**src/rtl/ddr3_odt_pkg.sv**
```systemverilog
// Shared types and constants for the DDR3 ODT transmit generator and its
// delay-line step sequencer.
package ddr3_odt_pkg;

  localparam int SLOTS      = 4;  // DRAM clocks per FAB_CLK (1:4 gearing)
  localparam int ODT_DATA_W = 4;

  typedef enum logic [2:0] {
    IDLE,
    LOAD,
    MOVE,
    GAP,
    DONE
  } dl_state_t;

  // Latencies beyond what the schedule register can hold saturate at max_lat.
  function automatic logic [4:0] clamp_lat(input logic [4:0] lat, input int max_lat);
    return (int'(lat) > max_lat) ? 5'(max_lat) : lat;
  endfunction

endpackage

```
**src/rtl/ddr3_odt_tx_gen_if.sv**
```systemverilog
// Command/status bundle between the PHY scheduler (master) and the ODT
// transmit generator (slave). DDR3_ODT_FORCE_EN adds the ODT_FORCE input.
interface ddr3_odt_tx_gen_if #(parameter int STEP_W = 8);
  import ddr3_odt_pkg::*;

`ifdef DDR3_ODT_FORCE_EN
  logic                  ODT_FORCE;
`endif
  logic                  WR_CMD_VALID;
  logic [1:0]            WR_CMD_SLOT;
  logic [4:0]            ODT_LAT;
  logic                  CFG_ODT_EN;
  logic                  DL_REQ;
  logic                  DL_DIR;
  logic [STEP_W-1:0]     DL_STEPS;
  logic                  DL_OUT_OF_RANGE;
  logic [ODT_DATA_W-1:0] TX_DATA_0;
  logic [ODT_DATA_W-1:0] OE_DATA_0;
  logic                  ODT_EN_0;
  logic                  DL_LOAD_0;
  logic                  DL_MOVE_0;
  logic                  DL_DIRECTION_0;
  logic                  ODT_IDLE;
  logic                  DL_BUSY;
  logic                  DL_DONE;
  logic                  DL_ERR;

  modport master (
`ifdef DDR3_ODT_FORCE_EN
    output ODT_FORCE,
`endif
    output WR_CMD_VALID, WR_CMD_SLOT, ODT_LAT, CFG_ODT_EN,
    output DL_REQ, DL_DIR, DL_STEPS, DL_OUT_OF_RANGE,
    input  TX_DATA_0, OE_DATA_0, ODT_EN_0,
    input  DL_LOAD_0, DL_MOVE_0, DL_DIRECTION_0,
    input  ODT_IDLE, DL_BUSY, DL_DONE, DL_ERR
  );

  modport slave (
`ifdef DDR3_ODT_FORCE_EN
    input  ODT_FORCE,
`endif
    input  WR_CMD_VALID, WR_CMD_SLOT, ODT_LAT, CFG_ODT_EN,
    input  DL_REQ, DL_DIR, DL_STEPS, DL_OUT_OF_RANGE,
    output TX_DATA_0, OE_DATA_0, ODT_EN_0,
    output DL_LOAD_0, DL_MOVE_0, DL_DIRECTION_0,
    output ODT_IDLE, DL_BUSY, DL_DONE, DL_ERR
  );

endinterface

```
**src/rtl/ddr3_dl_step_seq.sv**
```systemverilog
// IOD delay-line sequencer: one LOAD pulse, then DL_STEPS MOVE pulses spaced
// by an idle GAP cycle; aborts with an error pulse when the line runs out of range.
module ddr3_dl_step_seq
  import ddr3_odt_pkg::*;
#(
  parameter int STEP_W = 8
) (
  input  logic              clk,
  input  logic              rst_n,
  input  logic              dl_req,
  input  logic              dl_dir,
  input  logic [STEP_W-1:0] dl_steps,
  input  logic              dl_out_of_range,
  output logic              dl_load,
  output logic              dl_move,
  output logic              dl_direction,
  output logic              dl_busy,
  output logic              dl_done,
  output logic              dl_err
);

  dl_state_t         state;
  logic [STEP_W-1:0] moves_left;

  always_ff @(posedge clk) begin
    if (!rst_n) begin
      state        <= IDLE;
      moves_left   <= '0;
      dl_load      <= 1'b0;
      dl_move      <= 1'b0;
      dl_direction <= 1'b0;
      dl_busy      <= 1'b0;
      dl_done      <= 1'b0;
      dl_err       <= 1'b0;
    end else begin
      // NOTE: pulse outputs default low here so every state branch only states
      // what it raises; the later non-blocking assignment in a branch wins.
      dl_load <= 1'b0;
      dl_move <= 1'b0;
      dl_done <= 1'b0;
      dl_err  <= 1'b0;
      case (state)
        // DONE is not busy, so a request landing on it starts the next sequence.
        IDLE, DONE: begin
          state   <= IDLE;
          dl_busy <= 1'b0;
          if (dl_req) begin
            state        <= LOAD;
            dl_load      <= 1'b1;
            dl_busy      <= 1'b1;
            moves_left   <= dl_steps;
            dl_direction <= dl_dir;
          end
        end
        LOAD: begin
          if (moves_left == '0) begin
            state   <= DONE;
            dl_done <= 1'b1;
            dl_busy <= 1'b0;
          end else begin
            state      <= MOVE;
            dl_move    <= 1'b1;
            moves_left <= moves_left - STEP_W'(1);
          end
        end
        MOVE: begin
          if (dl_out_of_range) begin
            state   <= IDLE;
            dl_err  <= 1'b1;
            dl_busy <= 1'b0;
          end else if (moves_left == '0) begin
            state   <= DONE;
            dl_done <= 1'b1;
            dl_busy <= 1'b0;
          end else begin
            state <= GAP;
          end
        end
        GAP: begin
          if (dl_out_of_range) begin
            state   <= IDLE;
            dl_err  <= 1'b1;
            dl_busy <= 1'b0;
          end else begin
            state      <= MOVE;
            dl_move    <= 1'b1;
            moves_left <= moves_left - STEP_W'(1);
          end
        end
        default: begin
          state   <= IDLE;
          dl_busy <= 1'b0;
        end
      endcase
    end
  end

endmodule

```
**src/rtl/ddr3_odt_tx_gen.sv**
```systemverilog
// DDR3 ODT pin control: turns write commands into the 1:4 geared ODT bitstream
// and drives the IOD enables and delay line. DDR3_ODT_FORCE_EN adds ODT_FORCE.
module ddr3_odt_tx_gen
  import ddr3_odt_pkg::*;
#(
  parameter int MAX_LAT = 15,
  parameter int ODT_LEN = 6,
  parameter int STEP_W  = 8
) (
  input  logic              FAB_CLK,
  input  logic              RESET_N,
  ddr3_odt_tx_gen_if.slave  bus
);

  // Room for the latest possible window: slot 3 plus MAX_LAT plus ODT_LEN bits.
  localparam int SCH_W = MAX_LAT + 3 + ODT_LEN;

  logic [SCH_W-1:0]      sch;
  logic [SCH_W-1:0]      win;
  logic [4:0]            lat;
  logic [5:0]            shamt;
  logic [ODT_DATA_W-1:0] oe_q;
  logic                  odt_en_q;

  always_comb begin
    lat   = clamp_lat(bus.ODT_LAT, MAX_LAT);
    shamt = {1'b0, lat} + {4'b0, bus.WR_CMD_SLOT};
    win   = '0;
    if (bus.WR_CMD_VALID)
      win = {{(SCH_W-ODT_LEN){1'b0}}, {ODT_LEN{1'b1}}} << shamt;
  end

  // Each FAB_CLK retires the four oldest DRAM clocks; new windows OR in so
  // overlapping writes merge into one continuous termination window.
  always_ff @(posedge FAB_CLK) begin
    if (!RESET_N) begin
      sch      <= '0;
      oe_q     <= '0;
      odt_en_q <= 1'b0;
    end else begin
      sch      <= (sch >> SLOTS) | win;
      oe_q     <= '1;
      odt_en_q <= bus.CFG_ODT_EN;
    end
  end

`ifdef DDR3_ODT_FORCE_EN
  assign bus.TX_DATA_0 = bus.ODT_FORCE ? '1 : sch[ODT_DATA_W-1:0];
`else
  assign bus.TX_DATA_0 = sch[ODT_DATA_W-1:0];
`endif
  assign bus.OE_DATA_0 = oe_q;
  assign bus.ODT_EN_0  = odt_en_q;
  assign bus.ODT_IDLE  = (sch == '0);

  ddr3_dl_step_seq #(.STEP_W(STEP_W)) u_dl_seq (
    .clk             (FAB_CLK),
    .rst_n           (RESET_N),
    .dl_req          (bus.DL_REQ),
    .dl_dir          (bus.DL_DIR),
    .dl_steps        (bus.DL_STEPS),
    .dl_out_of_range (bus.DL_OUT_OF_RANGE),
    .dl_load         (bus.DL_LOAD_0),
    .dl_move         (bus.DL_MOVE_0),
    .dl_direction    (bus.DL_DIRECTION_0),
    .dl_busy         (bus.DL_BUSY),
    .dl_done         (bus.DL_DONE),
    .dl_err          (bus.DL_ERR)
  );

endmodule

```
**src/flat_wrapper.sv**
```systemverilog
// flat-port wrapper written by rule: the top's interface ports become plain ports
module ddr3_odt_tx_gen_flat import ddr3_odt_pkg::*;
#(
  parameter int MAX_LAT = 15,
  parameter int ODT_LEN = 6,
  parameter int STEP_W  = 8
)
  (FAB_CLK, RESET_N, bus_WR_CMD_VALID, bus_WR_CMD_SLOT, bus_ODT_LAT, bus_CFG_ODT_EN, bus_DL_REQ, bus_DL_DIR, bus_DL_STEPS, bus_DL_OUT_OF_RANGE, bus_TX_DATA_0, bus_OE_DATA_0, bus_ODT_EN_0, bus_DL_LOAD_0, bus_DL_MOVE_0, bus_DL_DIRECTION_0, bus_ODT_IDLE, bus_DL_BUSY, bus_DL_DONE, bus_DL_ERR);
  ddr3_odt_tx_gen_if #(.STEP_W(STEP_W)) bus_i ();
  input  logic FAB_CLK;
  input  logic RESET_N;
  input wire logic [$bits(bus_i.WR_CMD_VALID)-1:0] bus_WR_CMD_VALID;
  input wire logic [$bits(bus_i.WR_CMD_SLOT)-1:0] bus_WR_CMD_SLOT;
  input wire logic [$bits(bus_i.ODT_LAT)-1:0] bus_ODT_LAT;
  input wire logic [$bits(bus_i.CFG_ODT_EN)-1:0] bus_CFG_ODT_EN;
  input wire logic [$bits(bus_i.DL_REQ)-1:0] bus_DL_REQ;
  input wire logic [$bits(bus_i.DL_DIR)-1:0] bus_DL_DIR;
  input wire logic [$bits(bus_i.DL_STEPS)-1:0] bus_DL_STEPS;
  input wire logic [$bits(bus_i.DL_OUT_OF_RANGE)-1:0] bus_DL_OUT_OF_RANGE;
  output wire logic [$bits(bus_i.TX_DATA_0)-1:0] bus_TX_DATA_0;
  output wire logic [$bits(bus_i.OE_DATA_0)-1:0] bus_OE_DATA_0;
  output wire logic [$bits(bus_i.ODT_EN_0)-1:0] bus_ODT_EN_0;
  output wire logic [$bits(bus_i.DL_LOAD_0)-1:0] bus_DL_LOAD_0;
  output wire logic [$bits(bus_i.DL_MOVE_0)-1:0] bus_DL_MOVE_0;
  output wire logic [$bits(bus_i.DL_DIRECTION_0)-1:0] bus_DL_DIRECTION_0;
  output wire logic [$bits(bus_i.ODT_IDLE)-1:0] bus_ODT_IDLE;
  output wire logic [$bits(bus_i.DL_BUSY)-1:0] bus_DL_BUSY;
  output wire logic [$bits(bus_i.DL_DONE)-1:0] bus_DL_DONE;
  output wire logic [$bits(bus_i.DL_ERR)-1:0] bus_DL_ERR;
  assign bus_i.WR_CMD_VALID = bus_WR_CMD_VALID;
  assign bus_i.WR_CMD_SLOT = bus_WR_CMD_SLOT;
  assign bus_i.ODT_LAT = bus_ODT_LAT;
  assign bus_i.CFG_ODT_EN = bus_CFG_ODT_EN;
  assign bus_i.DL_REQ = bus_DL_REQ;
  assign bus_i.DL_DIR = bus_DL_DIR;
  assign bus_i.DL_STEPS = bus_DL_STEPS;
  assign bus_i.DL_OUT_OF_RANGE = bus_DL_OUT_OF_RANGE;
  assign bus_TX_DATA_0 = bus_i.TX_DATA_0;
  assign bus_OE_DATA_0 = bus_i.OE_DATA_0;
  assign bus_ODT_EN_0 = bus_i.ODT_EN_0;
  assign bus_DL_LOAD_0 = bus_i.DL_LOAD_0;
  assign bus_DL_MOVE_0 = bus_i.DL_MOVE_0;
  assign bus_DL_DIRECTION_0 = bus_i.DL_DIRECTION_0;
  assign bus_ODT_IDLE = bus_i.ODT_IDLE;
  assign bus_DL_BUSY = bus_i.DL_BUSY;
  assign bus_DL_DONE = bus_i.DL_DONE;
  assign bus_DL_ERR = bus_i.DL_ERR;
  ddr3_odt_tx_gen #(.MAX_LAT(MAX_LAT), .ODT_LEN(ODT_LEN), .STEP_W(STEP_W)) u_core (.FAB_CLK(FAB_CLK), .RESET_N(RESET_N), .bus(bus_i));
endmodule
```
**config.mk**
```make
export PLATFORM = asap7
export DESIGN_NAME = ddr3_odt_tx_gen_flat
export DESIGN_NICKNAME = d
export VERILOG_FILES = /design/src/rtl/ddr3_odt_pkg.sv /design/src/rtl/ddr3_odt_tx_gen_if.sv /design/src/rtl/ddr3_dl_step_seq.sv /design/src/rtl/ddr3_odt_tx_gen.sv /design/src/flat_wrapper.sv
export SDC_FILE = /design/constraint.sdc
export NUM_CORES = 1
export LEC_CHECK = 0
export ABC_AREA = 1
export BUFFER_PORTS_ARGS = -buffer_cell BUFx2_ASAP7_75t_R
export CAP_MARGIN = 20
export CORE_MARGIN = 0.5
export CORE_UTILIZATION = 53
export CORNER = BC
export CTS_BUF_LIST = BUFx8_ASAP7_75t_R
export DETAILED_ROUTE_END_ITERATION = 6
export GPL_ROUTABILITY_DRIVEN = 0
export PLACE_DENSITY = 0.87
export SETUP_SLACK_MARGIN = 50.0
export SLEW_MARGIN = 40
export SYNTH_ARGS = -nofsm -noshare
export SYNTH_HDL_FRONTEND = slang
export SYNTH_SLANG_ARGS = --single-unit
```
**constraint.sdc**
```tcl
# times in ps, capacitances in fF
create_clock -name FAB_CLK -period 310 [get_ports FAB_CLK]
set_clock_uncertainty 5 [all_clocks]
set_input_delay 62 -clock FAB_CLK [delete_from_list [all_inputs] [get_ports FAB_CLK]]
set_output_delay 62 -clock FAB_CLK [all_outputs]
set_load 0.5 [all_outputs]
```
**asap7_excerpts/config.mk**
```make
# Some lines of asap7/config.mk
# The design's config.mk overrides what is set with ?=.
export DONT_USE_CELLS          = *x1p*_ASAP7* *xp*_ASAP7*
export DONT_USE_CELLS          += SDF* ICG*
export PLACE_DENSITY ?= 0.60
export MIN_ROUTING_LAYER       ?= M2
export MIN_CLK_ROUTING_LAYER   ?= M4
export MAX_ROUTING_LAYER       ?= M7
```
**asap7_excerpts/tech.lef**
```lef
# Some lines of asap7/lef/asap7_tech_1x_201209.lef
LAYER M2
  TYPE ROUTING ;
  DIRECTION HORIZONTAL ;
  WIDTH 0.018 ;
  PITCH 0.045 0.036 ;
END M2
LAYER M3
  TYPE ROUTING ;
  DIRECTION VERTICAL ;
  PITCH 0.036 ;
  WIDTH 0.018 ;
END M3
LAYER M4
  TYPE ROUTING ;
  DIRECTION HORIZONTAL ;
  PITCH 0.048 ;
  WIDTH 0.024 ;
END M4
LAYER M5
  TYPE ROUTING ;
  DIRECTION VERTICAL ;
  PITCH 0.048 ;
  WIDTH 0.024 ;
END M5
LAYER M6
  TYPE ROUTING ;
  DIRECTION HORIZONTAL ;
  PITCH 0.064 ;
  WIDTH 0.032 ;
END M6
LAYER M7
  TYPE ROUTING ;
  DIRECTION VERTICAL ;
  PITCH 0.064 ;
  WIDTH 0.032 ;
  TYPE ROUTING ;
  DIRECTION VERTICAL ;
END M7
# Some lines of asap7/lef/asap7sc7p5t_28_R_1x_220121a.lef
SITE asap7sc7p5t
  CLASS CORE ;
  SIZE 0.054 BY 0.270 ;
END asap7sc7p5t
```
**asap7_excerpts/setRC.tcl**
```tcl
# Some lines of asap7/setRC.tcl
# kohm/um and fF/um, for estimates until the routed wires are extracted.
set_layer_rc -layer M2 -resistance 4.62311E-02 -capacitance 1.84542E-01
set_layer_rc -layer M3 -resistance 3.63251E-02 -capacitance 1.53955E-01
set_layer_rc -layer M4 -resistance 2.03083E-02 -capacitance 1.89434E-01
set_layer_rc -layer M5 -resistance 1.93005E-02 -capacitance 1.71593E-01
set_layer_rc -layer M6 -resistance 1.18619E-02 -capacitance 1.76146E-01
set_layer_rc -layer M7 -resistance 1.25311E-02 -capacitance 1.47030E-01
set_wire_rc -signal -resistance 3.23151E-02 -capacitance 1.73323E-01
set_wire_rc -clock -resistance 5.13971E-02 -capacitance 1.44549E-01
```
**asap7_excerpts/cells.lib**
```liberty
/* Parts of the Liberty data used for synthesis and timing (excerpt, values as in the source).
   Cells: for some kinds of gate, the type with the most total area after synthesis of run 1. Some
   cells of the worst setup path after layout of run 1 are included. Delay tables are given for some
   arcs of that path, cut to the rows and columns near its slews and loads. Of an arc's conditions,
   only those that set its delay on the path are kept. All files have the units and conditions of
   the first. Other cells, attributes and tables are omitted. */
/* asap7/lib/NLDM/asap7sc7p5t_AO_RVT_FF_nldm_211120.lib.gz */
library (asap7sc7p5t_AO_RVT_FF_nldm_211120) {
  delay_model : table_lookup;
  capacitive_load_unit (1,ff);
  leakage_power_unit : "1pW";
  time_unit : "1ps";
  voltage_unit : "1V";
  nom_temperature : 0;
  nom_voltage : 0.77;
  operating_conditions (PVT_0P77V_0C) {
    process : 1;
    temperature : 0;
    voltage : 0.77;
  }
  lu_table_template (delay_template_7x7_x1) {
    variable_1 : input_net_transition;
    variable_2 : total_output_net_capacitance;
  }
  cell (AO21x2_ASAP7_75t_R) {
    area : 0.10206;
    pin (Y) {
      direction : output;
      function : "(A1 * A2) + (B)";
      timing () {
        related_pin : "B";
        timing_sense : positive_unate;
        timing_type : combinational;
        when : "(!A1 * A2)";
        cell_fall (delay_template_7x7_x1) {
          index_1 ("40, 80, 160");
          index_2 ("5.76, 11.52");
          values ( \
            "32.0717, 39.3803", \
            "37.9979, 45.4387", \
            "47.068, 54.7201" \
          );
        }
      }
    }
    pin (A1) {
      direction : input;
      capacitance : 0.619635;
      rise_capacitance : 0.619635;
      fall_capacitance : 0.612907;
    }
    pin (A2) {
      direction : input;
      capacitance : 0.635558;
      rise_capacitance : 0.635482;
      fall_capacitance : 0.635558;
    }
    pin (B) {
      direction : input;
      capacitance : 0.635811;
      rise_capacitance : 0.628616;
      fall_capacitance : 0.635811;
    }
  }
  cell (AOI21x1_ASAP7_75t_R) {
    area : 0.11664;
    leakage_power () {
      value : 80.7926;
    }
    pin (Y) {
      direction : output;
      function : "(!A1 * !B) + (!A2 * !B)";
    }
    pin (A1) {
      direction : input;
      capacitance : 1.23979;
      rise_capacitance : 1.22328;
      fall_capacitance : 1.23979;
    }
    pin (A2) {
      direction : input;
      capacitance : 1.08977;
      rise_capacitance : 1.08884;
      fall_capacitance : 1.08977;
    }
    pin (B) {
      direction : input;
      capacitance : 1.24162;
      rise_capacitance : 1.24162;
      fall_capacitance : 1.23913;
    }
  }
}
/* asap7/lib/NLDM/asap7sc7p5t_INVBUF_RVT_FF_nldm_220122.lib.gz */
library (asap7sc7p5t_INVBUF_RVT_FF_nldm_211120) {
  lu_table_template (delay_template_7x7_x1) {
    variable_1 : input_net_transition;
    variable_2 : total_output_net_capacitance;
  }
  cell (BUFx2_ASAP7_75t_R) {
    area : 0.0729;
    pin (Y) {
      direction : output;
      function : "A";
      timing () {
        related_pin : "A";
        timing_sense : positive_unate;
        timing_type : combinational;
        cell_rise (delay_template_7x7_x1) {
          index_1 ("5, 10");
          index_2 ("5.76, 11.52");
          values ( \
            "19.2469, 27.0069", \
            "20.7855, 28.5441" \
          );
        }
      }
    }
    pin (A) {
      direction : input;
      capacitance : 0.577042;
      rise_capacitance : 0.577042;
      fall_capacitance : 0.576706;
    }
  }
  cell (INVx1_ASAP7_75t_R) {
    area : 0.04374;
    leakage_power () {
      value : 32.6162;
    }
    pin (Y) {
      direction : output;
      function : "!A";
    }
    pin (A) {
      direction : input;
      capacitance : 0.683716;
      rise_capacitance : 0.683678;
      fall_capacitance : 0.683716;
    }
  }
  cell (INVx4_ASAP7_75t_R) {
    area : 0.08748;
    pin (Y) {
      direction : output;
      function : "!A";
      timing () {
        related_pin : "A";
        timing_sense : negative_unate;
        timing_type : combinational;
        cell_rise (delay_template_7x7_x1) {
          index_1 ("10, 20, 40");
          index_2 ("2.88, 5.76");
          values ( \
            "6.37304, 8.66203", \
            "8.36715, 11.3592", \
            "11.0882, 15.041" \
          );
        }
      }
    }
    pin (A) {
      direction : input;
      capacitance : 2.5933;
      rise_capacitance : 2.5933;
      fall_capacitance : 2.58961;
    }
  }
}
/* asap7/lib/NLDM/asap7sc7p5t_SIMPLE_RVT_FF_nldm_211120.lib.gz */
library (asap7sc7p5t_SIMPLE_RVT_FF_nldm_250407) {
  lu_table_template (delay_template_7x7) {
    variable_1 : input_net_transition;
    variable_2 : total_output_net_capacitance;
  }
  cell (AND3x2_ASAP7_75t_R) {
    area : 0.10206;
    pin (Y) {
      direction : output;
      function : "(A * B * C)";
      timing () {
        related_pin : "A";
        timing_sense : positive_unate;
        timing_type : combinational;
        cell_rise (delay_template_7x7) {
          index_1 ("5, 10, 20, 40");
          index_2 ("2.88, 5.76");
          values ( \
            "22.7188, 27.5813", \
            "24.0122, 28.8687", \
            "26.776, 31.6239", \
            "31.2559, 36.2005" \
          );
        }
      }
    }
    pin (A) {
      direction : input;
      capacitance : 0.654126;
      rise_capacitance : 0.653265;
      fall_capacitance : 0.654126;
    }
    pin (B) {
      direction : input;
      capacitance : 0.612335;
      rise_capacitance : 0.612335;
      fall_capacitance : 0.60135;
    }
    pin (C) {
      direction : input;
      capacitance : 0.645518;
      rise_capacitance : 0.645518;
      fall_capacitance : 0.633676;
    }
  }
  cell (NAND2x1_ASAP7_75t_R) {
    area : 0.08748;
    cell_leakage_power : 73.0228;
    leakage_power () {
      value : 73.0228;
    }
    pin (Y) {
      direction : output;
      function : "(!A) + (!B)";
      timing () {
        related_pin : "B";
        timing_sense : negative_unate;
        timing_type : combinational;
        cell_fall (delay_template_7x7) {
          index_1 ("10, 20, 40");
          index_2 ("0.72, 1.44");
          values ( \
            "6.2146, 8.04685", \
            "7.52647, 9.95867", \
            "9.01385, 12.2779" \
          );
        }
      }
    }
    pin (A) {
      direction : input;
      capacitance : 1.07898;
      rise_capacitance : 1.07898;
      fall_capacitance : 1.04531;
    }
    pin (B) {
      direction : input;
      capacitance : 1.08055;
      rise_capacitance : 1.07894;
      fall_capacitance : 1.08055;
    }
  }
  cell (NOR2x1_ASAP7_75t_R) {
    area : 0.08748;
    cell_leakage_power : 45.8729;
    leakage_power () {
      value : 45.8729;
    }
    pin (Y) {
      direction : output;
      function : "(!A * !B)";
    }
    pin (A) {
      direction : input;
      capacitance : 1.08944;
      rise_capacitance : 1.05275;
      fall_capacitance : 1.08944;
    }
    pin (B) {
      direction : input;
      capacitance : 1.10419;
      rise_capacitance : 1.10419;
      fall_capacitance : 1.10223;
    }
  }
  cell (NOR2x2_ASAP7_75t_R) {
    area : 0.1458;
    pin (Y) {
      direction : output;
      function : "(!A * !B)";
      timing () {
        related_pin : "A";
        timing_sense : negative_unate;
        timing_type : combinational;
        cell_fall (delay_template_7x7) {
          index_1 ("20, 40");
          index_2 ("2.88, 5.76, 11.52");
          values ( \
            "13.02, 16.8879, 23.7455", \
            "16.8085, 21.8272, 29.9906" \
          );
        }
      }
    }
    pin (A) {
      direction : input;
      capacitance : 2.10831;
      rise_capacitance : 2.03878;
      fall_capacitance : 2.10831;
    }
    pin (B) {
      direction : input;
      capacitance : 2.22658;
      rise_capacitance : 2.22658;
      fall_capacitance : 2.22236;
    }
  }
}
/* asap7/lib/NLDM/asap7sc7p5t_SEQ_RVT_FF_nldm_220123.lib */
library (asap7sc7p5t_SEQ_RVT_FF_nldm_220123) {
  cell (DFFHQNx1_ASAP7_75t_R) {
    area : 0.2916;
    leakage_power () {
      value : 150.698;
    }
    pin (QN) {
      direction : output;
      function : "IQN";
    }
    pin (CLK) {
      direction : input;
      capacitance : 0.52201;
      rise_capacitance : 0.517449;
      fall_capacitance : 0.52201;
    }
    pin (D) {
      direction : input;
      capacitance : 0.62135;
      rise_capacitance : 0.62135;
      fall_capacitance : 0.619256;
    }
    ff (IQN,IQNN) {
      clocked_on : "CLK";
      next_state : "!D";
    }
  }
}
```
# Cells and area after synthesis of run 1, for the excerpt's cell types
# cell count total_area_um2
set synth_cells_by_type {}
lappend synth_cells_by_type {DFFHQNx1 43 12.539}
lappend synth_cells_by_type {AOI21x1 24 2.799}
lappend synth_cells_by_type {NAND2x1 31 2.712}
lappend synth_cells_by_type {INVx1 36 1.575}
lappend synth_cells_by_type {NOR2x1 16 1.400}
lappend synth_cells_by_type {NOR2x2 6 0.875}
lappend synth_cells_by_type {BUFx2 11 0.802}
lappend synth_cells_by_type {AND3x2 3 0.306}
lappend synth_cells_by_type {AO21x2 1 0.102}
lappend synth_cells_by_type {INVx4 1 0.087}
lappend synth_cells_by_type {{types not in the excerpt (25)} 95 10.308}
lappend synth_cells_by_type {total 267 33.505}

# Worst setup path after layout of run 1, arc by arc
# With extracted wires. A load is pins plus wire; the timer also models wire resistance, so a delay can differ from the table's value at that load.
dict set report layout_path_start {
  kind {in2reg}
  port_arrival_ps 62.0
}
# cell pins edge_in_out wire_delay_in_ps in_slew_ps load_cap_fF cell_delay_ps t_out_ps
set layout_arcs {}
lappend layout_arcs {BUFx2 {A -> Y} {rise -> rise} 0.0 0.1 9.12 22.0 84.0}
lappend layout_arcs {NOR2x2 {A -> Y} {rise -> fall} 0.4 31.1 3.94 16.7 101.1}
lappend layout_arcs {NOR2x2 {B -> Y} {fall -> rise} 0.2 19.2 3.60 12.8 114.2}
lappend layout_arcs {FAx1 {B -> CON} {rise -> fall} 0.3 17.1 3.55 27.3 141.8}
lappend layout_arcs {AO21x2 {B -> Y} {fall -> fall} 0.2 42.3 5.81 32.2 174.2}
lappend layout_arcs {NOR2x2 {B -> Y} {fall -> rise} 0.5 19.8 6.83 17.7 192.5}
lappend layout_arcs {NOR2x2 {A -> Y} {rise -> fall} 0.3 27.9 9.07 22.6 215.4}
lappend layout_arcs {INVx4 {A -> Y} {fall -> rise} 1.0 31.6 2.68 9.6 226.0}
lappend layout_arcs {AND3x2 {A -> Y} {rise -> rise} 0.2 11.4 3.29 25.0 251.2}
lappend layout_arcs {NAND2x1 {B -> Y} {rise -> fall} 0.2 16.5 1.20 8.5 260.0}
lappend layout_arcs {AOI21x1 {A2 -> Y} {fall -> rise} 0.1 10.8 0.74 9.0 269.0}
dict set report layout_path_end {
  t_arrival_ps 269.1
  t_required_ps 330.0
  slack_ps 60.9
}

==> metrics.csv, run 1 <==
stage;metric;value;unit
setup_path;Worst EP arrival;269;ps
clocking;Clock transition at path regs;13;ps
die;Die H;8.95;um
layout;Area Growth Syn to Fin;14.4;%
placed_design;IO buf count;37;
placed_design;HPWL Detailed;401;um
global_route;total gr overflow;0;
sta;setup TNS;0;ps
layout;nets;323;
die;die area;80.1;um2
sta;relative slew slack;0.676;
logic_synthesis;Synth top area share;0.374;
sta;Final Cycle Share;0.803;
route;per-cell routed wire length;1.42;um
logic_synthesis;YS warnings;1;
clocking;cts repair resizes;0;
sta;final-report max-slew violation count;0;
route;Remaining DRCs;0;
sta;RSZ-0062 raised after global routing;no;
placed_design;Placed Area;36.9;um2
route;DRT iter0 DRCs;24;
logic_synthesis;Cells after Synth;267;
clocking;H-tree levels;2;
global_route;Total Routing Usage GR;0.0861;
clocking;Num CTS Buffers;5;
power_and_ir_drop;Max IR drop VDD;0.00388;V
route;length of routed wiring on M2;196;um
setup_path;CP endpoint kind;flip-flop;
layout;Antenna diodes;0;
route;DR WL M3;263;um
logic_synthesis;most frequent cell after synthesis;DFFHQNx1;
logic_synthesis;Synth Area per Inst;0.125;um2
clocking;CTS tree;built;
placed_design;Post-Place Cells;349;
sta;Tmin final;249;ps
setup_path;Setup Crit Path Kind;in2reg;
setup_path;worst-path fanout max;7;
logic_synthesis;Mapped Nets;290;
route;post-DR vias/cell;6.08;
layout;Cell Count, Final, Fillers Out;359;
die;Initial Util;0.543;
global_route;first-pass GRT wire length;874;um
logic_synthesis;dominant cells by area after synthesis;DFFHQNx1 (37%), AOI21x1 (8.4%), NAND2x1 (8.1%);
logic_synthesis;Seq/Total Area, Yosys;0.374;
power_and_ir_drop;PwrDens;16000;nW/um2
logic_synthesis;post-synth top area cell;DFFHQNx1;
layout;share of layout cells above drive strength 1;0.362;
sta;Final Hold Fails;0;
power_and_ir_drop;LEAKAGE;23.4;nW
route;M4 wire length;32;um
clocking;Worst-Skew Late Latency;37;ps
logic_synthesis;synthesized area;33.5;um2
route;first-pass detailed-route iteration total;3;
sta;f_max;4010;MHz
sta;Slew @ Worst Pin;104;ps
sta;# setup viols final;0;
run_status;status;completed;
logic_synthesis;synth cell count leaders;DFFHQNx1 (43), INVx1 (36), NAND2x1 (31);
die;Die Wd;8.95;um
route;WL final;509;um
global_route;pin count of the biggest net entering global routing;18;
global_route;vias in the first global route;2139;
logic_synthesis;Main synth FF type;DFFHQNx1;
layout;Post-Layout Inst Area;38.3;um2
clocking;clock sinks;43;
clocking;clk root buf;BUFx8;
logic_synthesis;post-synth cell types;35;
logic_synthesis;asr flop ratio synth;0;
setup_path;Req. time, crit path;330;ps
min_path;worst min path class;reg2reg;
power_and_ir_drop;Tot Pwr;0.613;mW
setup_path;Startpoint Class;input port;
logic_synthesis;#FFs+latches synth;43;
die;row cnt;29;
die;num ports;38;
route;antenna-violating nets left;0;
clocking;maximum buffer depth of the clock tree;2;
die;Core ar.;61.7;um2
route;via count;2181;
run;max-cap violations;0;
state kept, by name (all words and copies together) (netlist names):
signal / count
u_core.bus.ODT_EN_0: 1
u_core.bus.OE_DATA_0: 1
u_core.sch: 24
u_core.u_dl_seq.dl_busy: 1
u_core.u_dl_seq.dl_direction: 1
u_core.u_dl_seq.dl_done: 1
u_core.u_dl_seq.dl_err: 1
u_core.u_dl_seq.dl_load: 1
u_core.u_dl_seq.dl_move: 1
u_core.u_dl_seq.moves_left: 8
u_core.u_dl_seq.state: 3
power by group:
| part | internal (mW) | leakage [nW] | switching [mW] |
|---|---|---|---|
| logic | 0.0845 | 15.4 | 0.103 |
| registers | 0.240 | 6.97 | 0.0166 |
| clock network | 0.0924 | 1.06 | 0.0765 |
cell usage in the layout (no fill, tap or decap), types with 7 or more instances in the layout:
master    instances
DFFHQNx1         43
BUFx2            37
INVx1            35
NAND2x1          31
AOI21x1          24
AND2x2           15
NOR2x1           14
OA21x2           13
AO21x1           13
OAI21x1          10
NOR2x2            8
AND3x1            7
cell families after synthesis:
family / after synthesis / share of synthesized area
and+or+nand+nor: 95 / 0.280
AOI/OAI and AO/OA: 68 / 0.222
buffers and inverters: 55 / 0.0936
DFF: 43 / 0.374
xor gates and xnor gates: 5 / 0.0239
adders and majority gates: 1 / 0.00609
cell type report:
class / instances / area (um2)
flip-flops and latches: 43 / 12.5
repair buffers: 40 / 2.96
multi-input cells: 169 / 17.9
fillers: 321 / 23.4
inverters: 41 / 1.97
well taps: 58 / 1.69
clock buffers: 6 / 1.05
clock inverters: 2 / 0.190
stage by stage:
stage               utilization  hold slack, ps  setup WS, ps
floorplan                     -            28.7          47.7
global placement          0.598            29.8          22.3
detailed placement        0.598            30.4          17.0
CTS                       0.618            30.6          53.6
global route              0.621            29.9          52.0
finish                    0.621            30.0          60.9
worst paths after layout:
kind | slack (ps) | endpoint | cells after the start | start
max | 61 | u_core.sch[1] | 11 | bus_ODT_LAT[4]
min | 30 | u_core.sch[4] | 1 | u_core.sch[8]
max reg2reg | 92 | u_core.u_dl_seq.moves_left[3] | 7 | u_core.u_dl_seq.moves_left[1]
min reg2reg | 30 | u_core.sch[4] | 1 | u_core.sch[8]
worst max-delay path, cell delays in order:
cell	delay [ps]
BUFx2	22
NOR2x2	17
NOR2x2	13
FAx1	27
AO21x2	32
NOR2x2	18
NOR2x2	23
INVx4	10
AND3x2	25
NAND2x1	9
AOI21x1	9
repair_timing:
| item | CTS | global route |
|---|---|---|
| endpoints found under the setup margin | 0 | 6 |
| setup buffers | 0 | 2 |
| hold buffers | 0 | 0 |
metal layers:
layer  vias up  part of all wire  track usage
M7           -                 0            0
M3          99              0.52        0.173
M6           0                 0            0
M1         916                 -            -
M5           0             0.033       0.0296
M2        1138              0.39        0.192
M4          28             0.063       0.0232
Power figures use the tool's default switching activity.
==> run 2: changes to the inputs <==
- PLACE_DENSITY: 0.87 -> 0.9
- clock period: 310 -> 220 ps (I/O delays scaled with it)
==> run 2 against run 1 <==
Non-clock buffer count grew 57. Critical endpoint is now bus_ODT_IDLE. Hold slack got worse by 17 ps. Largest power group is now combinational logic. Flip-flop and latch count stayed put. Highest routed layer unchanged. Sequential power increased by 40%. Final cell count up 16%.
==> metrics.csv, run 2 (synthesis gave the netlist of run 1 again) <==
stage;metric;value;unit;change
placed_design;HPWL Detailed;422;um;+5.2%
global_route;vias in the first global route;2409;;+13%
sta;setup TNS;0;ps;unchanged
route;via count;2620;;+20%
setup_path;Startpoint Class;flip-flop;;
die;row cnt;29;;unchanged
placed_design;Placed Area;39.2;um2;+6.1%
clocking;maximum buffer depth of the clock tree;2;;unchanged
route;DRT iter0 DRCs;27;;+13%
layout;commonest non-fill, non-tap cell in the layout;BUFx3;;
power_and_ir_drop;Comb power frac;0.416;;+0.110
setup_path;CP peak stage delay;41;ps;+9 ps
power_and_ir_drop;switching power;0.324;mW;+65%
global_route;total gr overflow;0;;unchanged
power_and_ir_drop;Flop pwr share;0.367;;-0.051
setup_path;CP max-delay cell;DFFHQNx1;;
layout;Cell Count, Final, Fillers Out;415;;+16%
global_route;Total Routing Usage GR;0.110;;+0.0235
setup_path;Req. time, crit path;171;ps;-159 ps
placed_design;IO buf count;37;;unchanged
die;num ports;38;;unchanged
route;per-cell routed wire length;1.76;um;+24%
min_path;worst min path class;in2reg;;
clocking;clock sinks;43;;unchanged
placed_design;Post-Place Cells;370;;+6.0%
power_and_ir_drop;LEAKAGE;31.5;nW;+35%
die;Die Wd;8.95;um;unchanged
clocking;Clock transition at path regs;13;ps;about the same
global_route;pin count of the biggest net entering global routing;19;;+1
layout;Finished Core Util;0.748;;+0.127
die;Core ar.;61.7;um2;unchanged
global_route;first-pass GRT wire length;1.09;mm;+24%
route;WL final;732;um;+44%
setup_path;Worst EP arrival;164;ps;-105 ps
layout;max reg flops;24;;unchanged
setup_path;setup slack, reg-to-reg;38;ps;-54 ps
clocking;Num CTS Buffers;5;;unchanged
sta;final-report max-slew violation count;0;;unchanged
sta;Tmin final;213;ps;
power_and_ir_drop;PwrDens;21200;nW/um2;+32%
setup_path;CP cell instances;AND4x1 -> AND5x1 -> AND3x1 -> BUFx3;;
layout;share of layout cells above drive strength 1;0.546;;+0.184
sta;relative slew slack;0.815;;+0.138
placed_design;Post-Place Setup Slack;-21.0;ps;-38.0 ps
power_and_ir_drop;Tot Pwr;0.977;mW;+59%
run_status;status;completed;;
min_path;hold path startpoint;bus_CFG_ODT_EN;;
setup_path;CP endpoint kind;primary output;;
route;Remaining DRCs;0;;unchanged
sta;Final Hold Fails;0;;unchanged
setup_path;Critical R2R Launch;u_core.u_dl_seq.state[1];;
power_and_ir_drop;Max IR drop VDD;0.00516;V;+33%
die;die area;80.1;um2;unchanged
power_and_ir_drop;Sw Ratio;0.332;;+0.0116
die;Initial Util;0.543;;unchanged
sta;Final Cycle Share;0.968;;
layout;largest registers;u_core.sch: 24 flops, u_core.u_dl_seq.moves_left: 8 flops, u_core.u_dl_seq.state: 3 flops;;
sta;f_max;4700;MHz;
layout;Area Growth Syn to Fin;37.8;%;
clocking;H-tree levels;2;;unchanged
route;antenna-violating nets left;0;;unchanged
clocking;# hold bufs at CTS;0;;unchanged
layout;Post-Layout Inst Area;46.2;um2;+20%
sta;worst hold slack;13.3;ps;-16.7 ps
route;first-pass detailed-route iteration total;4;;+1
setup_path;worst-path fanout max;2;;-5
route;post-DR vias/cell;6.31;;+3.9%
run;max-cap violations;0;;unchanged
clocking;CTS tree;built;;
power_and_ir_drop;Pint;0.653;mW;+57%
layout;Reg with most FFs;u_core.sch;;
setup_path;Setup Crit Path Kind;reg2out;;
sta;# setup viols final;0;;unchanged
clocking;clk root buf;BUFx8;;
layout;nets;380;;+18%
clocking;Worst-Skew Late Latency;37;ps;about the same
layout;most frequent cells in the layout;BUFx3 (52), DFFHQNx1 (43), BUFx2 (32);;
die;Die H;8.95;um;unchanged
sta;Slew @ Worst Pin;59.3;ps;-44.3 ps
power_and_ir_drop;share of total power in the clock network;0.218;;-0.058
setup_path;crit path from;u_core.sch[15];;
layout;Antenna diodes;0;;unchanged
sta;Final WS setup;7.07;ps;-53.8 ps
sta;RSZ-0062 raised after global routing;yes;;
run 2: cell types whose count changed in the layout (fill, tap and decap cells not counted), sizes merged:
cell and delta:
BUF +56
run 2: timing repair:
action                     CTS  global route
gates cloned                 1             0
resized for setup           42            12
setup buffers               25            12
setup endpoints to repair   35            35
pin swaps                   35            27
run 2: path summary, 6_finish.rpt:
check                                  end  cells after the start
max                           bus_ODT_IDLE                      4
min                    u_core.bus.ODT_EN_0                      2
max reg2reg  u_core.u_dl_seq.moves_left[6]                      7
min reg2reg                 u_core.sch[14]                      1
run 2: layer usage:
metal	vias up	GRT usage	share of wire	routed length (um)
M4	27	0.0237	0.077	56
M7	-	0	0	0
M6	0	0	0	0
M1	1028	-	-	-
M2	1421	0.235	0.35	254
M5	0	0.0351	0.026	19
M3	144	0.235	0.55	402
run 2: worst max-delay path, delay by kind of cell (launching register included):
kind	cells	cell delay, ps
and+or+nand+nor	3	73
DFF	1	41
buffers and inverters	1	12
run 2: area by class of cell:
type | instances | area (um2)
multi-input combinational | 169 | 19.8
sequential | 43 | 12.5
clock buffer | 5 | 0.875
clock inverter | 2 | 0.160
timing repair buffer | 97 | 9.01
fill | 229 | 15.6
inverter | 41 | 2.07
tap | 58 | 1.69
run 2: power groups by stage:
stage	registers (mW)	clock network, mW	logic [mW]
6_report	0.358	0.213	0.406
5_1_grt	0.359	0.221	0.419
4_1_cts	0.358	0.211	0.378
3_5_place_dp	0.370	0	0.291
3_3_place_gp	0.370	0	0.288
2_1_floorplan	0.368	0	0.243
==> run 3: changes to the inputs <==
- HOLD_SLACK_MARGIN: not set -> 12.0
- SYNTH_HIERARCHICAL: not set -> 1
- SYNTH_MINIMUM_KEEP_SIZE: not set -> 0
==> run 3 against run 2 <==
Via count is 0.73% higher. Combinational power shrank 2%. Fmax up 4.1%. Worst setup slack improved by 8.3 ps. Critical path type unchanged. Highest routed layer unchanged.
==> metrics.csv, run 3 <==
stage;metric;value;unit;change
run_status;status;completed;;
setup_path;Startpoint Class;flip-flop;;
logic_synthesis;main combinational cell family by area after synthesis;simple AND/OR/NAND/NOR gates;;
layout;largest registers;u_core/sch: 24 flops, u_core/u_dl_seq/moves_left: 8 flops, u_core/u_dl_seq/state: 3 flops;;
setup_path;CP cell instances;AND4x1 -> AND4x1 -> AND3x1 -> BUFx3;;
setup_path;worst-case reg-to-reg path depth;7;;unchanged
logic_synthesis;post-synth cell types;28;;-20%
global_route;M4 Resource Use GR;0.0227;;-0.000957
setup_path;Levels on crit path;4;;unchanged
power_and_ir_drop;PwrDens;20400;nW/um2;-3.6%
power_and_ir_drop;Tot Pwr;0.965;mW;-1.2%
layout;commonest non-fill, non-tap cell in the layout;BUFx3;;
clocking;clk root buf;BUFx8;;
clocking;# hold bufs at CTS;0;;unchanged
logic_synthesis;Mapped Nets;309;;+6.6%
min_path;worst min path class;in2reg;;
logic_synthesis;most frequent cell after synthesis;DFFHQNx1;;
logic_synthesis;asr flop ratio synth;0;;unchanged
die;row cnt;30;;+3.4%
route;via count;2639;;+0.73%
sta;Final Cycle Share;0.930;;-0.0378
logic_synthesis;Synth top area share;0.348;;-0.0259
route;first-pass detailed-route iteration total;2;;-2
sta;worst hold slack;14.4;ps;+1.09 ps
setup_path;Worst EP arrival;156;ps;-8 ps
clocking;CTS tree;built;;
sta;setup TNS;0;ps;unchanged
placed_design;Post-Place Cells;388;;+4.9%
die;Initial Util;0.545;;+0.00229
clocking;Clock transition at path regs;12;ps;about the same
die;num ports;38;;unchanged
route;antenna-violating nets left;0;;unchanged
layout;share of layout cells above drive strength 1;0.459;;-0.0876
global_route;Top Usage Layer GRT;M3;;
layout;most frequent cells in the layout;BUFx3 (52), DFFHQNx1 (40), INVx1 (36);;
global_route;pin count of the biggest net entering global routing;20;;+1
setup_path;critical path's top delay family;simple AND/OR/NAND/NOR gates;;
clocking;H-tree levels;2;;unchanged
min_path;hold path depth;2;;unchanged
setup_path;CP max-delay cell;DFFHQNx1;;
die;die area;85.4;um2;+6.6%
route;WL final;685;um;-6.4%
global_route;GR Util M2;0.204;;-0.0312
global_route;grt M3 use;0.215;;-0.0195
logic_synthesis;synth cell count leaders;DFFHQNx1 (43), INVx1 (38), NOR2x1 (31);;
logic_synthesis;synthesized area;36.0;um2;+7.4%
logic_synthesis;Compound-Gate Fraction of Synth Area;0.212;;-0.00970
logic_synthesis;dominant cells by area after synthesis;DFFHQNx1 (35%), AOI21x1 (8.4%), NOR2x1 (7.5%);;
setup_path;CP peak stage delay;40;ps;about the same
die;Die Wd;9.24;um;+3.3%
route;DRT iter0 DRCs;17;;-37%
clocking;clock sinks;43;;unchanged
sta;RSZ-0062 raised after global routing;yes;;
layout;max reg flops;24;;unchanged
layout;fillcell total;267;;+17%
route;post-DR vias/cell;6.07;;-3.9%
logic_synthesis;Synth Area per Inst;0.126;um2;+0.30%
logic_synthesis;#FFs+latches synth;43;;unchanged
power_and_ir_drop;Max IR drop VDD;0.00549;V;+6.3%
global_route;first-pass GRT wire length;1.08;mm;-0.37%
die;Die H;9.24;um;+3.3%
logic_synthesis;XOR/XNOR share of the synthesized area;0.0401;;+0.0162
sta;relative slew slack;0.799;;-0.0159
logic_synthesis;Adder-Cell Fraction of Synth Area;0.00567;;-0.000422
setup_path;CP endpoint kind;primary output;;
logic_synthesis;Cells after Synth;286;;+7.1%
layout;Antenna diodes;0;;unchanged
clocking;Worst-Skew Late Latency;36;ps;about the same
layout;Reg with most FFs;u_core/sch;;
layout;Area Growth Syn to Fin;31.3;%;
clocking;Num CTS Buffers;5;;unchanged
logic_synthesis;Simple-Gate Fraction of Synth Area;0.315;;+0.0349
die;Core ar.;66.0;um2;+7.0%
layout;Cell Count, Final, Fillers Out;435;;+4.8%
logic_synthesis;Seq/Total Area, Yosys;0.348;;-0.0259
layout;nets;397;;+4.5%
power_and_ir_drop;LEAKAGE;31.3;nW;-0.64%
run;max-cap violations;0;;unchanged
global_route;Total Routing Usage GR;0.0978;;-0.0118
sta;f_max;4890;MHz;+4.1%
placed_design;HPWL Detailed;467;um;+11%
sta;# setup viols final;0;;unchanged
sta;final-report max-slew violation count;0;;unchanged
clocking;maximum buffer depth of the clock tree;2;;unchanged
sta;Tmin final;205;ps;-8.33 ps
setup_path;Most common cell on crit path;AND4x1;;
placed_design;IO buf count;37;;unchanged
logic_synthesis;YS warnings;34;;+33
route;Remaining DRCs;0;;unchanged
global_route;total gr overflow;0;;unchanged
setup_path;worst-path fanout max;2;;unchanged
sta;Final Hold Fails;0;;unchanged
setup_path;Setup Crit Path Kind;reg2out;;
setup_path;Req. time, crit path;171;ps;about the same
setup_path;worst path bufs/invs;1;;unchanged
logic_synthesis;post-synth top area cell;DFFHQNx1;;
layout;Finished Core Util;0.716;;-0.0319
logic_synthesis;Main synth FF type;DFFHQNx1;;
sta;Slew @ Worst Pin;64.3;ps;+5.08 ps
route;per-cell routed wire length;1.57;um;-11%
global_route;vias in the first global route;2518;;+4.5%
==> run 3: changes by cell type after synthesis, sizes merged, moves of 6 or more <==
cell	previous run	this run
AND2	16	10
AO21	14	7
NOR2	22	42
OAI21	10	21
==> run 3: through the flow <==
| step | setup slack [ps] | area [um2] |
|---|---|---|
| after CTS | 14.9 | 45.3 |
| after global routing | 11.5 | 47.3 |
| final | 15.4 | 47.3 |
| after global placement | -16.8 | 41.2 |
| after floorplan | -19.1 | 36.1 |
| after detailed placement | -21.7 | 41.2 |
==> run 3: layer usage <==
metal | vias up | wire [um]
M6 | 0 | 0
M2 | 1418 | 240
M1 | 1083 | -
M5 | 0 | 18
M4 | 20 | 48
M7 | - | 0
M3 | 118 | 378
==> run 3: cells by family (layout without fill, tap and decap cells) <==
logic type / after synthesis / after routing
adders and majority gates: 1 / 1
AOI/OAI and AO/OA: 69 / 69
buffers and inverters: 54 / 142
and+or+nand+nor: 110 / 111
xor gates and xnor gates: 9 / 9
DFF: 43 / 43
==> run 3: final timing paths <==
check                                          endpoint                startpoint  slack (ps)
worst max-delay path                       bus_ODT_IDLE             u_core/sch[2]          15
worst min-delay path                u_core/bus.ODT_EN_0            bus_CFG_ODT_EN          14
worst max register to register  u_core/u_dl_seq/dl_busy  u_core/u_dl_seq/state[0]          52
worst min register to register            u_core/sch[7]            u_core/sch[11]          31
==> run 3: layout make-up <==
type                    count  area, um2  share of cell area
clock inverters             3      0.146             0.00308
inverters                  41       1.94              0.0410
flip-flops and latches     43       12.6               0.266
repair buffers             93       8.31               0.176
well taps                  60       1.75              0.0370
clock buffers               5      0.875              0.0185
multi-input cells         190       21.7               0.459
==> run 3: worst reg2reg max path, stage by stage (launching register included) <==
cell and delay, ps:
DFFHQNx2 48, BUFx6f 18, NOR2x2 12, BUFx6f 18, AND3x1 20, AO21x1 18, NOR2x1 11, OAI21x1 10
==> run 3: timing repair <==
item / 4_1_cts / 5_1_grt
setup endpoints to repair: 31 / 30
setup buffers: 21 / 17
hold endpoints to repair: 0 / 0
gates resized for setup: 25 / 8
gates cloned: 1 / 0
pin swaps: 24 / 26
==> run 3: power breakdown <==
part / internal (mW) / switching, mW
clock: 0.107 / 0.0976
sequential: 0.339 / 0.0227
combinational: 0.190 / 0.209
